## config.mk

```make
export PLATFORM = asap7
export DESIGN_NAME = ant_scan_peak
export DESIGN_NICKNAME = d
export VERILOG_FILES = /design/src/rtl/ant_scan_peak.sv
export SDC_FILE = /design/constraint.sdc
export NUM_CORES = 1
export LEC_CHECK = 0
export BUFFER_PORTS_ARGS = -buffer_cell BUFx2_ASAP7_75t_R
export CAP_MARGIN = 40
export CORE_MARGIN = 1
export CORE_UTILIZATION = 50
export CORNER = BC
export CTS_CLUSTER_DIAMETER = 5
export DETAILED_ROUTE_END_ITERATION = 10
export PLACE_DENSITY = 0.72
export SYNTH_ARGS = -nofsm -noshare
export SYNTH_HDL_FRONTEND = slang
export SYNTH_SLANG_ARGS = --single-unit
```

## constraint.sdc

```tcl
# times in ps, capacitances in fF
create_clock -name clk -period 415 [get_ports clk]
set_input_delay 20.75 -clock clk [delete_from_list [all_inputs] [get_ports clk]]
set_output_delay 20.75 -clock clk [all_outputs]
set_load 3 [all_outputs]
```

## src/rtl/ant_scan_peak.sv

```systemverilog
// Antenna sweep controller. Steps the antenna select through every antenna and
// tracks the peak returned power. When the sweep ends it parks the select on the winner.
module ant_scan_peak #(
  parameter int               NUM_ANT = 16,
  parameter int               POW_W   = 32,
  parameter logic [POW_W-1:0] THRESH  = {POW_W{1'b0}}
) (
  input  logic             clk,
  input  logic             rst,
  input  logic             start,
  input  logic [POW_W-1:0] ant_pow,
  output logic [3:0]       ant_posinfo,
  output logic             busy,
  output logic             done,
  output logic [3:0]       peak_idx,
  output logic [POW_W-1:0] peak_pow,
  output logic             no_sig
);

  typedef enum logic [1:0] {
    IDLE  = 2'd0,
    SWEEP = 2'd1,
    DRAIN = 2'd2
  } state_t;

  localparam logic [3:0] PRE_LAST = 4'(NUM_ANT - 2);

  state_t           state, state_nxt;
  logic             drain_cnt;
  logic [1:0]       cap_vld;
  logic [3:0]       cap_idx0, cap_idx1;
  logic [POW_W-1:0] run_max;
  logic [3:0]       run_idx;
  logic             have_max;

  logic [3:0]       pos_nxt;
  logic             busy_nxt, done_nxt, load_res, load_vld, accept;
  logic             take;
  logic [POW_W-1:0] cmp_pow;
  logic [3:0]       cmp_idx;

  // State register; drain_cnt marks the second DRAIN edge.
  always_ff @(posedge clk) begin
    if (rst) begin
      state     <= IDLE;
      drain_cnt <= 1'b0;
    end else begin
      state     <= state_nxt;
      drain_cnt <= (state == DRAIN) && !drain_cnt;
    end
  end

  // Next-state logic.
  always_comb begin
    state_nxt = state;
    case (state)
      IDLE: begin
        if (start) state_nxt = SWEEP;
        else       state_nxt = IDLE;
      end
      SWEEP: begin
        if (ant_posinfo == PRE_LAST) state_nxt = DRAIN;
        else                         state_nxt = SWEEP;
      end
      DRAIN: begin
        if (drain_cnt) state_nxt = IDLE;
        else           state_nxt = DRAIN;
      end
      default: state_nxt = IDLE;
    endcase
  end

  // Output/next-value decode for the registered controls.
  always_comb begin
    pos_nxt  = ant_posinfo;
    busy_nxt = busy;
    done_nxt = 1'b0;
    load_res = 1'b0;
    load_vld = 1'b0;
    accept   = 1'b0;
    case (state)
      IDLE: begin
        if (start) begin
          pos_nxt  = 4'd0;
          busy_nxt = 1'b1;
          load_vld = 1'b1;
          accept   = 1'b1;
        end else begin
          pos_nxt  = ant_posinfo;
        end
      end
      SWEEP: begin
        pos_nxt  = ant_posinfo + 4'd1;
        load_vld = 1'b1;
      end
      DRAIN: begin
        if (drain_cnt) begin
          pos_nxt  = cmp_idx;
          busy_nxt = 1'b0;
          done_nxt = 1'b1;
          load_res = 1'b1;
        end else begin
          pos_nxt  = ant_posinfo;
        end
      end
      default: begin
        pos_nxt  = 4'd0;
        busy_nxt = 1'b0;
      end
    endcase
  end

  // Running-max candidate including the sample arriving this cycle.
  always_comb begin
    take    = cap_vld[1] && (!have_max || (ant_pow > run_max));
    cmp_pow = run_max;
    cmp_idx = run_idx;
    if (take) begin
      cmp_pow = ant_pow;
      cmp_idx = cap_idx1;
    end else begin
      cmp_pow = run_max;
      cmp_idx = run_idx;
    end
  end

  // Registered outputs, capture pipeline and running max.
  always_ff @(posedge clk) begin
    if (rst) begin
      ant_posinfo <= 4'd0;
      busy        <= 1'b0;
      done        <= 1'b0;
      peak_idx    <= 4'd0;
      peak_pow    <= {POW_W{1'b0}};
      no_sig      <= 1'b0;
      cap_vld     <= 2'b00;
      cap_idx0    <= 4'd0;
      cap_idx1    <= 4'd0;
      run_max     <= {POW_W{1'b0}};
      run_idx     <= 4'd0;
      have_max    <= 1'b0;
    end else begin
      ant_posinfo <= pos_nxt;
      busy        <= busy_nxt;
      done        <= done_nxt;
      // Tag each select load so the sample two edges later knows its antenna.
      cap_vld     <= {cap_vld[0], load_vld};
      cap_idx0    <= pos_nxt;
      cap_idx1    <= cap_idx0;
      if (accept) begin
        have_max <= 1'b0;
      end else if (cap_vld[1]) begin
        have_max <= 1'b1;
        run_max  <= cmp_pow;
        run_idx  <= cmp_idx;
      end
      if (load_res) begin
        peak_idx <= cmp_idx;
        peak_pow <= cmp_pow;
        no_sig   <= (cmp_pow <= THRESH);
      end
    end
  end

endmodule

```

* Yosys cells after proc, flatten, opt, wreduce, memory -nomap -nowiden *
Index checks and enable logic that the tools add are counted.

operators by class
  $lt $le $gt $ge = 2
  add/sub/neg operators = 1
  multiplexer cells = 17
  bitwise logic cells = 2
  eq/ne operators = 5
  reductions and logical operators = 10

operators by type and width
  operator                                                                 count
  32-bit greater-than comparator                                           1
  32-bit by 1-bit <= comparator with 1-bit output (second input constant)  1
  32-bit two-way mux                                                       1
  4-bit two-way mux                                                        3
  4-bit case mux with 3 select lines                                       1
  1-bit two-way mux                                                        7
  2-bit case mux with 3 select lines                                       1
  4-bit by 1-bit adder with 4-bit output (second input constant)           1
  4-bit equality test (second input constant)                              1
  2-bit two-way mux                                                        2
  2-bit != test (second input constant)                                    2
  2-bit AND reduction                                                      2
  1-bit case mux with 3 select lines                                       1
  3-bit AND reduction                                                      1
  2-bit by 1-bit equality test with 1-bit output (second input constant)   1
  2-bit equality test (second input constant)                              1
  1-bit logical AND                                                        2
  1-bit logical NOT                                                        2
  2-bit logical NOT                                                        1
  1-bit inverter                                                           2
  1-bit case mux with 2 select lines                                       1
  2-bit OR reduction                                                       1
  1-bit logical OR                                                         1

storage, ports and cells
  output and inout bits = 43
  input bits = 35
  register bits = 89

* Depth between registers and ports, before layout *
Gate-level depths: netlist of run 1.

  word-level depth = 6
  mapped depth = 12
  gate-level depth less buffers = 10

* Least setup slack after synthesis of run 1 *
Ideal clock, no wire load.

  path kind = register to register
  from = register run_max[7]
  to = register no_sig
  path slack = 116.4 ps
  path buffers = 2
  stages on the path, launching flop included = 13
  arrival time = 284.5 ps
  required time = 400.9 ps
  library setup time = 14.1 ps
  path through = DFFHQNx1 XOR2x1 AND5x1 AND4x1 OA211x2 OA211x2 OAI21x1 BUFx6f BUFx12f OR4x1 AO21x1 OR4x1 AOI21x1

between the ends
  cells in the longest elaborated chain, start to end = 5

ends and longest elaborated chain
  element                                              RTL line  text
  start: declaration                                   32        logic [POW_W-1:0] run_max;
  start signal: assignment                             139       run_max <= {POW_W{1'b0}};
  start signal: assignment                             154       run_max <= cmp_pow;
  32-bit greater-than comparator                       115       take = cap_vld[1] && (!have_max || (ant_pow > run_max));
  1-bit logical OR                                     115
  1-bit logical AND                                    115
  32-bit two-way mux (*)                               118       if (take) begin
  32-bit by 1-bit <= comparator with 1-bit output (*)  160       no_sig <= (cmp_pow <= THRESH);
  end signal: assignment                               160
  end: declaration                                     17        output logic no_sig

Mark *: on every way between the ends. The rest lies on a longest branch, timed or not.
A chain may end at the register's enable or synchronous reset.

* Worst setup path after layout of run 1 *
Ends and elaborated chain as after synthesis.

==> results of run 1 <==
cell type report:
type                            count  area (um^2)
Fill cell                         768        60.73
Multi-Input combinational cell    401        41.04
Sequential cell                    89        25.95
Timing Repair Buffer               99        7.538
Tap cell                           88        2.566
Inverter                           56        2.449
Clock buffer                       13        1.823
Clock inverter                      3       0.3208
layer usage:
| metal | track usage, % | up-vias | part of all wire [%] |
|---|---|---|---|
| M1 | - | 2144 | - |
| M2 | 21.13 | 2850 | 43 |
| M3 | 16.46 | 239 | 46 |
| M4 | 2.866 | 49 | 8.2 |
| M5 | 3.396 | 0 | 3.5 |
| M6 | 0 | 0 | 0 |
| M7 | 0 | - | 0 |
path summary, 6_finish.rpt:
| path | start | to | slack, ps | depth (start not counted) |
|---|---|---|---|---|
| worst max-delay path | run_max[7]$_SDFFE_PP0P_ | no_sig$_SDFFE_PP0P_ | 65 | 11 |
| worst min-delay path | rst | no_sig$_SDFFE_PP0P_ | 3 | 3 |
| worst max register to register | run_max[7]$_SDFFE_PP0P_ | no_sig$_SDFFE_PP0P_ | 65 | 11 |
| worst min register to register | cap_vld[0]$_SDFF_PP0_ | cap_vld[1]$_SDFF_PP0_ | 33 | 1 |
cell usage in the layout (no fill, tap or decap), drive strengths merged:
cell      n
DFFHQN   89
AOI22     1
AO221     5
AO22      9
OAI21     1
NOR2     35
AOI211    3
OR3       9
XOR2     19
AND2     29
AND4     11
INV      59
XNOR2     6
NAND2    73
OA21     15
OR2      27
AND5      4
BUF     112
AND3     13
OR4       9
OR5       4
OA22      2
OA211    70
MAJ       3
AO21     52
AOI21     1
cells in the mapped netlist (6+ instances only):
cell type	count	area, um^2
AND2x2	29	2.537
DFFHQNx1	89	25.95
AO22x1	9	1.181
XOR2x2	16	2.566
OR4x1	9	0.9185
OA21x2	15	1.531
AND4x1	11	1.123
OA211x2	70	8.165
AND3x1	13	1.137
OR3x1	9	0.7873
BUFx2	27	1.968
XNOR2x2	6	0.9623
OR2x2	27	2.362
AO21x1	52	4.549
INVx1	56	2.449
NOR2x1	35	3.062
NAND2x1	73	6.386
per-stage QoR:
stage | hold slack [ps] | utilization, % | setup slack, ps | cell area (um^2) | power (mW)
global route | 0.5365 | 57.36 | 57.49 | 81.69 | 0.6994
CTS | 0.04493 | 57.06 | 66.28 | 81.27 | 0.6839
global placement | 33.23 | 54.89 | 75.10 | 78.18 | 0.4519
detailed placement | 33.16 | 54.89 | 71.20 | 78.18 | 0.4523
finish | 2.714 | 57.36 | 64.90 | 81.69 | 0.6822
floorplan | 26.86 | - | 116.4 | 72.32 | 0.4315
worst max-delay path, stage by stage (launching register included):
cell	delay (ps)
DFFHQNx1	57
XOR2x1	22
AND5x1	31
AND4x1	25
OA211x2	20
OA211x2	23
OAI21x1	12
BUFx6f	39
OR5x1	39
AO22x1	20
OR4x1	28
AOI21x1	9
power groups by stage:
stage / combinational, mW / clock, mW / sequential (mW)
final: 0.105 / 0.239 / 0.339
after global routing: 0.109 / 0.251 / 0.339
after CTS: 0.104 / 0.241 / 0.339
after floorplan: 0.0812 / 0 / 0.350
after global placement: 0.100 / 0 / 0.351
after detailed placement: 0.101 / 0 / 0.352
kinds of logic after synthesis:
group | share of synthesized area, %
AND/OR/NAND/NOR | 26.61
adder cells (fa/ha/maj) | 0.5444
AO/OA/AOI/OAI | 23.99
XOR/XNOR | 5.605
buffers and inverters | 7.359
flip-flops | 35.89
state kept, by name, summed over array words and instances, names as in the netlist, 2 cells and up:
signal and cells:
cap_idx0 4, peak_idx 4, cap_vld 2, cap_idx1 4
state 2, peak_pow 32, run_idx 4, run_max 32
==> results.md, run 1 <==
- Status: finished, final reports clean
- Iteration-0 DRC count of the detailed router: ~130
- Minimum clock period: 350.1 ps
- Ys Warns: 1
- WS Path Type: flip-flop to flip-flop
- CP endpoint kind: flip-flop
- Setup violations, final: 0
- Clock Tree Buf Depth: 2
- Layout Cells excl Fill: 749
- Pwr/cell area: between 8000 and 9000 nW/um^2
- TritonCTS buffer count: 9
- Sequential Power Share: 49.6%
- Clock share of power: 35.0%
- Die width: roughly 14 um
- Internal: 0.5026 mW
- Final #Nets: slightly below 700
- Static Leak: about 55 nW
- Sw Share: approximately a quarter
- FP Rows: between 40 and 50
- Most used flip-flop cell after synthesis: DFFHQNx1
- Drt drc: 0
- Synth cell types: 31
- Post-synthesis async set-or-reset flop share: 0%
- DR WL M3: about 640 um
- Number of global-route vias before repair: about 5000
- Routed wire length on M4: around 120 um
- Worst-path clk slew: around 21 ps
- Final Cycle Share: between 80 and 90%
- Worst path arrival time: 388 ps
- Hold Crit Class: primary input to flip-flop
- Max-slew violation count: 0
- Layout cell share with drive strength beyond 1: between 40% and 50%
- Setup tns final: 0 ps
- Flops & latches, synth: a little under 90
- Post-synthesis instance total: 580
- Wire length on M2: 597 um
- Drt first pass iters: 2
- Final Skew: between 3 and 4 ps
- CTS Sinks: 89
- Initial Utilization: 50.78%
- Least-Margin Pin Slew: between 150 and 200 ps
- Critical path startpoint category: flip-flop
- Max Cap Viol: 0
- # diodes: 0
- Cells after DPL: about 720
- Part of the power in combinational logic: around 15%
- Post-DRT Antenna Nets: 0
- Largest net degree at the start of global routing: between 80 and 90
- Post-CTS sizing: 0
- Wire per inst: 1.873 um
- Synth-to-layout area growth: 12.96%
- Hold buffer count at cts: 13
- Global route overflow: 0
- Switching power: about 0.18 mW
- Global-route wire length before repair: approximately 2.3 mm
- Drt total wl: between 1 and 1.5 mm
- Io pins: 78
- Routability cong.: 0.5503
- Fmax: 2856 MHz
- RSZ-0062 raised after global routing: no
- Max VDD drop: roughly 2600 uV
- Final hold vios: 0
- Postcts setup bufs: 0
- Cell area after synthesis: ~72 um^2
- HPWL after DPL: 996.8 um
- Vias per Instance: about 7
- Die Area: 196.7 um^2
- Relative slew slack: a little over half
- H-tree depth: 3
- TritonCTS clock tree: built
- Total track usage: 8.947%
- Worst skew pair latency: between 40 and 50 ps
- Core Area: about 140 um^2
- Clock root buffer: BUFx4
- WP data required: between 400 and 500 ps
- Register area share after synthesis: 35.89%
- Die height: ~14 um
- Syn_nets: roughly 620
- Vias: between 5000 and 6000
- Worst Path Max Fanout: just over 80
- Port Buf Inserts: 77
- Syn avg cell area: ~0.12 um^2
Power figures use the tool's default switching activity.
==> run 2: changes to the inputs <==
ABC_AREA = 1   (was unset)
clock period = 360 ps   (was 415 ps; I/O delays follow)
==> run 2 against run 1 <==
Worst hold slack worse by 0.61 ps. Combinational power is 99% higher. Sequential share of layout area is 4.6 points lower. Die area is 17% higher. Synthesized area is 21% higher. Final area is 17% higher. Core utilization is 1.2 points lower. First-iteration DRC count is 12% lower. Critical path depth is 5 higher. Clock-buffer cell count is 3 lower. Clock power is 7% higher. Power is 26% higher. Largest power group unchanged.
==> results.md, run 2 <==
- WHS Path Cells: 4 (+1)
- Hold Crit Class: primary input to flip-flop
- Clock Tree Buf Depth: 2 (unchanged)
- Commonest non-fill, non-tap cell in the layout: INVx1
- Final hold vios: 0 (unchanged)
- Core Util, Final: 56.14% (-1.2 points)
- Postcts setup bufs: 0 (unchanged)
- Post-synthesis instance total: 730 (+26%)
- WP data required: 398 ps (-55 ps)
- Drt first pass iters: 6 (+4)
- Die Area: 231.1 um^2 (+17%)
- Most used flip-flop cell after synthesis: DFFHQNx1
- Largest area contributor in the netlist: DFFHQNx1
- Ys Warns: 1 (unchanged)
- Worst Path Max Fanout: 11 (-87%)
- Max VDD drop: 2501 uV (-2.0%)
- Register area share after synthesis: 29.78% (-6.1 points)
- Max Cap Viol: 0 (unchanged)
- Design Power: 0.8628 mW (+26%)
- Final Skew: 5.023 ps (+1.768 ps)
- CP endpoint kind: flip-flop
- Initial Utilization: 51.24% (+0.47 points)
- R2R Setup Slk: 34 ps (-31 ps)
- Relative slew slack: 56.68% (+4.5 points)
- Syn_nets: 765 (+24%)
- Final #Nets: 825 (+19%)
- Static Leak: 63.46 nW (+15%)
- Total track usage: 9.549% (+0.60 points)
- Layout cell share with drive strength beyond 1: 34.21% (-8.6 points)
- RSZ-0062 raised after global routing: no
- Critical path startpoint category: flip-flop
- Least-Margin Pin Slew: 138.6 ps (-14.27 ps)
- Synth top area cells: DFFHQNx1 (30%), OA21x2 (10%), NAND2x1 (9.1%), OAI21x1 (6.7%), NOR2x1 (6.1%)
- Global-route wire length before repair: 2.828 mm (+24%)
- Largest net degree at the start of global routing: 37 (-55%)
- Setup violations, final: 0 (unchanged)
- Drt total wl: 1.754 mm (+25%)
- Top Family by Delay on Critical Path: simple AND/OR/NAND/NOR gates
- Hold WS: 2.102 ps (-0.6118 ps)
- Flops & latches, synth: 89 (unchanged)
- Endpoint, Worst Hold: run_max[29]$_SDFFE_PP0P_
- WP depth: 16 (+5)
- Die height: 15.20 um (+8.4%)
- # diodes: 0 (unchanged)
- Max-slew violation count: 0 (unchanged)
- Wire per inst: 1.969 um (+5.1%)
- Post-DRT Antenna Nets: 0 (unchanged)
- Worst-path clk slew: 23 ps (+2 ps)
- Routability cong.: 0.5518 (+0.27%)
- Status: finished, final reports clean
- Buf/Inv on CP: 1 (unchanged)
- Dominant cell by count in the synthesized netlist: INVx1
- Fmax: 3066 MHz (+7.3%)
- Worst skew pair latency: 52 ps (+3 ps)
- Die width: 15.20 um (+8.4%)
- RR Startpoint: run_max[11]$_SDFFE_PP0P_
- Syn avg cell area: 0.1194 um^2 (-4.3%)
- TritonCTS clock tree: built
- Crit path max-delay cell type: DFFHQNx1
- Most frequent cells in the layout: INVx1 (111), NAND2x1 (91), DFFHQNx1 (89), OA21x2 (85), BUFx2 (79)
- Vias per Instance: 6.836 (-3.1%)
- Largest regs: peak_pow: 32 flops, run_max: 32 flops
- Pwr/cell area: 9037 nW/um^2 (+8.2%)
- Setup tns final: 0 ps (unchanged)
- Minimum clock period: 326.2 ps (-23.91 ps)
- Most used cell, CP: NOR2x1
- Most common library cells after synthesis: INVx1 (111), NAND2x1 (91), DFFHQNx1 (89)
- Hold Startpoint: ant_pow[29]
- Area share of the largest cell type after synthesis: 29.78% (-6.1 points)
- WS Path Type: flip-flop to flip-flop
- TritonCTS buffer count: 9 (unchanged)
- HPWL after DPL: 1.309 mm (+31%)
- Worst path arrival time: 364 ps (-24 ps)
- H-tree depth: 3 (unchanged)
- FP Rows: 48 (+9.1%)
- Number of global-route vias before repair: 5990 (+22%)
- Synth cell types: 26 (-16%)
- Io pins: 78 (unchanged)
- CP max stage delay: 60 ps (+4 ps)
- Cell area after synthesis: 87.15 um^2 (+21%)
- Synth-to-layout area growth: 9.553%
- Post-synthesis async set-or-reset flop share: 0% (unchanged)
- Core Area: 170.1 um^2 (+19%)
- Global route overflow: 0 (unchanged)
- Critical path cell sequence: XOR2x2 > NAND2x1 > NOR2x1 > NAND2x2 > INVx2 > AOI21x1 > OAI21x1 > AOI21x1 > NOR2x1 > NAND2x1 > OAI21x1 > NOR2x1 > NAND2x1 > NOR2x1 > NAND3x1 > AOI21x1
- R2R depth: 16 (+5)
- Drt drc: 0 (unchanged)
- Reg2reg end: no_sig$_SDFFE_PP0P_
- Port Buf Inserts: 77 (unchanged)
- Clock root buffer: BUFx4
- Vias: 6091 (+15%)
- Iteration-0 DRC count of the detailed router: 115 (-12%)
- CTS Sinks: 89 (unchanged)
- Final Cycle Share: 90.61% (+6.2 points)
[run 2: cell count changes after synthesis, moves of 16 or more]
cell     change
OA21x2      +70
INVx1       +55
OA211x2     -53
OAI21x1     +49
AOI21x1     +44
NAND3x1     +31
OR2x2       -27
NOR2x1      +26
NAND2x1     +18
AO21x1      -16
[run 2: metal layers]
metal	routed length (um)	GRT usage (%)	up-vias
M4	116	1.889	64
M6	0	0	0
M3	902	20.36	267
M5	77	3.521	0
M7	0	0	-
M2	658	20.49	3311
M1	-	-	2449
[run 2: final cells by class]
class	instances	area [um^2]
Fill cell	914	74.59
Multi-Input combinational cell	483	52.04
Sequential cell	89	25.95
Timing Repair Buffer	92	7.071
Inverter	115	5.118
Tap cell	96	2.799
Clock inverter	6	1.341
Clock buffer	10	1.152
[run 2: timing repair]
item / in CTS / in global routing
hold buffers: 2 / 0
endpoints found under the setup margin: 0 / 0
endpoints found under the hold margin: 3 / 0
resized for setup: 0 / 0
[run 2: logic make-up after synthesis]
family          count (synthesis)  synth area share (%)
compound gates                233                 28.56
xor+xnor                       30                 5.521
buf+inv                       158                 10.51
flops                          89                 29.78
simple gates                  220                 25.63
[run 2: how the worst max path moves through the flow]
stage / slack, ps / endpoint / startpoint
after floorplan: 63 / no_sig$_SDFFE_PP0P_ / run_max[23]$_SDFFE_PP0P_
final: 34 / no_sig$_SDFFE_PP0P_ / run_max[11]$_SDFFE_PP0P_
after global routing: 25 / no_sig$_SDFFE_PP0P_ / run_max[11]$_SDFFE_PP0P_
after CTS: 37 / no_sig$_SDFFE_PP0P_ / run_max[11]$_SDFFE_PP0P_
after detailed placement: 36 / no_sig$_SDFFE_PP0P_ / run_max[11]$_SDFFE_PP0P_
after global placement: 40 / no_sig$_SDFFE_PP0P_ / run_max[11]$_SDFFE_PP0P_
[run 2: metrics by stage]
stage	setup slack, ps	cells	instance area [um^2]
final	33.81	891	95.47
after global routing	24.52	891	95.47
after CTS	36.57	891	95.47
after detailed placement	36.12	873	92.83
after global placement	39.60	873	92.83
after floorplan	63.22	730	87.14
[run 2: report_power, final]
part	total [mW]	switching, mW	internal [mW]
sequential	0.399	0.0143	0.385
combinational	0.209	0.123	0.0853
clock	0.255	0.159	0.0960
[run 2: worst register-to-register path: stages (launching register included)]
cell and delay, ps:
DFFHQNx1 60, XOR2x2 31, NAND2x1 14, NOR2x1 15, NAND2x2 15, INVx2 9
AOI21x1 10, OAI21x1 9, AOI21x1 12, NOR2x1 41, NAND2x1 29, OAI21x1 17
NOR2x1 13, NAND2x1 8, NOR2x1 11, NAND3x1 10, AOI21x1 10
==> run 3: changes to the inputs <==
==> constraint.sdc (replaced) <==
# times in ps, capacitances in fF
create_clock -name clk -period 320 [get_ports clk]
set_input_delay 16 -clock clk [delete_from_list [all_inputs] [get_ports clk]]
set_output_delay 16 -clock clk [all_outputs]
set_load 10 [all_outputs]
==> run 3 against run 2 <==
Power rose by 15%. Core utilization up 1.7 points. Clock power increased by 13%. Fmax increased by 4.9%. Wire length grew 3.2%. Register-to-register slack got worse by 25 ps. Clock skew shrank 1.6 ps. Critical path type unchanged. Sequential power up 12%. Die area unchanged. Final area grew 3.1%. Sequential share of layout area shrank 0.82 points.
==> results.md, run 3 (synthesis gave the netlist of run 2 again) <==
- Status: finished, final reports clean
- Worst path arrival time: 349 ps (-15 ps)
- Setup tns final: 0 ps (unchanged)
- Most used cell, CP: NAND2x1
- TritonCTS buffer count: 9 (unchanged)
- Global-route wire length before repair: 2.879 mm (+1.8%)
- Pwr/cell area: 10070 nW/um^2 (+11%)
- R2R depth: 19 (+3)
- Initial Utilization: 51.24% (unchanged)
- Die height: 15.20 um (unchanged)
- Drt first pass iters: 4 (-2)
- Core Area: 170.1 um^2 (unchanged)
- TritonCTS clock tree: built
- Cells after DPL: 889 (+1.8%)
- Largest regs: peak_pow: 32 flops, run_max: 32 flops
- Wire per inst: 1.956 um (-0.65%)
- Final Cycle Share: 97.16% (+6.6 points)
- WP data required: 358 ps (-40 ps)
- Crit path max-delay cell type: DFFHQNx1
- Max-slew violation count: 0 (unchanged)
- Die Area: 231.1 um^2 (unchanged)
- CP max stage delay: 47 ps (-13 ps)
- Final Instance Area: 98.43 um^2 (+3.1%)
- CP endpoint kind: flip-flop
- Synth-to-layout area growth: 12.95%
- Worst skew pair latency: 50 ps (-2 ps)
- RR Startpoint: run_max[29]$_SDFFE_PP0P_
- Max VDD drop: 3459 uV (+38%)
- Vias per Instance: 6.830 (about the same)
- DR WL M3: 932 um (+3.3%)
- Drt total wl: 1.811 mm (+3.2%)
- Wire length on M2: 671 um (+2.0%)
- Routed wire length on M4: 139 um (+20%)
- Relative slew slack: 61.47% (+4.8 points)
- Hold Startpoint: rst
- Layout cell share with drive strength beyond 1: 37.11% (+2.9 points)
- HPWL after DPL: 1.351 mm (+3.2%)
- Endpoint, Worst Hold: no_sig$_SDFFE_PP0P_
- WS Path Type: flip-flop to flip-flop
- Iteration-0 DRC count of the detailed router: 142 (+23%)
- Setup violations, final: 0 (unchanged)
- Static Leak: 68.41 nW (+7.8%)
- Minimum clock period: 310.9 ps (-15.28 ps)
- Multi-input gate area in the final layout: 52.17 um^2 (+0.25%)
- Number of global-route vias before repair: 6045 (+0.92%)
- Pre-CTS setup slack: 8.489 ps (-27.63 ps)
- Clock root buffer: BUFx4
- Register area: 25.95 um^2 (unchanged)
- Commonest non-fill, non-tap cell in the layout: INVx1
- Post-DRT Antenna Nets: 0 (unchanged)
- Setup WS post-layout: 9.091 ps (-24.72 ps)
- R2R Setup Slk: 9 ps (-25 ps)
- Final hold vios: 0 (unchanged)
- Critical path cell sequence: NAND2x1 > INVx1 > NOR2x1 > NAND2x1 > NOR2x2 > NAND2x2 > NOR2x2 > INVx3 > NOR2x1 > OAI21x1 > BUFx10 > NAND3x1 > NAND2x1 > NAND2x1 > NOR2x1 > NAND2x1 > NOR2x1 > NAND3x1 > AOI21x1
- WHS Path Cells: 2 (-2)
- Worst-path clk slew: 22 ps (about the same)
- Hold WS: 1.609 ps (-0.4935 ps)
- Global route overflow: 0 (unchanged)
- Worst Path Max Fanout: 6 (-5)
- Final #Nets: 860 (+4.2%)
- Most frequent cells in the layout: INVx1 (111), NAND2x1 (91), DFFHQNx1 (89), OA21x2 (85), BUFx2 (83)
- Drt drc: 0 (unchanged)
- Port Buf Inserts: 77 (unchanged)
- H-tree depth: 3 (unchanged)
- Largest net degree at the start of global routing: 37 (unchanged)
- Reg2reg end: no_sig$_SDFFE_PP0P_
- Clock Tree Buf Depth: 2 (unchanged)
- Critical path startpoint category: flip-flop
- Hold Crit Class: primary input to flip-flop
- Total track usage: 9.714% (+0.16 points)
- Fill cells: 924 (+1.1%)
- Fmax: 3216 MHz (+4.9%)
- CTS Sinks: 89 (unchanged)
- Io pins: 78 (unchanged)
- Area post-placement: 94.35 um^2 (+1.6%)
- Max Cap Viol: 0 (unchanged)
- Vias: 6325 (+3.8%)
- Least-Margin Pin Slew: 123.3 ps (-15.32 ps)
- RSZ-0062 raised after global routing: yes
- Layout Cells excl Fill: 926 (+3.9%)
- Final Skew: 3.449 ps (-1.574 ps)
- Die width: 15.20 um (unchanged)
- FP Rows: 48 (unchanged)
- Routability cong.: 0.5416 (-1.8%)
- # diodes: 0 (unchanged)
==> run 3: power by group <==
group,internal [mW],switching [mW]
combinational,0.110,0.149
sequential,0.433,0.0128
clock,0.127,0.160
total,0.670,0.322
==> run 3: layout make-up <==
cell class,instances,share of cell area (%)
inverters,115,5.199
well taps,96,2.844
repair buffers,127,10.65
multi-input cells,483,53.00
flip-flops and latches,89,26.37
clock inverters,4,0.4148
clock buffers,12,1.526
==> run 3: worst max-delay path: cells and delay by family (launching register included) <==
family,cells,cell delay [ps]
flip-flops,1,47
AO/OA/AOI/OAI,2,35
AND/OR/NAND/NOR,14,165
buffers and inverters,3,45
==> run 3: layer usage <==
metal | up-vias | GRT usage [%] | share of wire, %
M5 | 0 | 3.164 | 3.7
M1 | 2518 | - | -
M3 | 318 | 20.77 | 51
M6 | 0 | 0 | 0
M7 | - | 0 | 0
M2 | 3419 | 20.74 | 37
M4 | 70 | 2.405 | 7.7
==> run 3: through the flow <==
step / power (mW) / utilization (%)
2_1_floorplan: 0.6696 / -
3_3_place_gp: 0.7067 / 55.48
3_5_place_dp: 0.7096 / 55.48
4_1_cts: 0.9833 / 56.69
5_1_grt: 1.019 / 57.88
6_report: 0.9913 / 57.88
==> run 3: worst max path at each step <==
stage / startpoint / end / cells after the start
after floorplan: run_max[23]$_SDFFE_PP0P_ / no_sig$_SDFFE_PP0P_ / 17
after global placement: run_max[29]$_SDFFE_PP0P_ / no_sig$_SDFFE_PP0P_ / 18
after detailed placement: run_max[29]$_SDFFE_PP0P_ / no_sig$_SDFFE_PP0P_ / 18
after CTS: run_max[29]$_SDFFE_PP0P_ / no_sig$_SDFFE_PP0P_ / 19
after global routing: run_max[29]$_SDFFE_PP0P_ / no_sig$_SDFFE_PP0P_ / 19
final: run_max[29]$_SDFFE_PP0P_ / no_sig$_SDFFE_PP0P_ / 19
==> run 3: what timing repair did <==
action,in CTS,in global routing
resized for setup,0,7
hold buffers,2,2
setup buffers,0,15
hold endpoints to repair,3,2
setup endpoints to repair,0,1
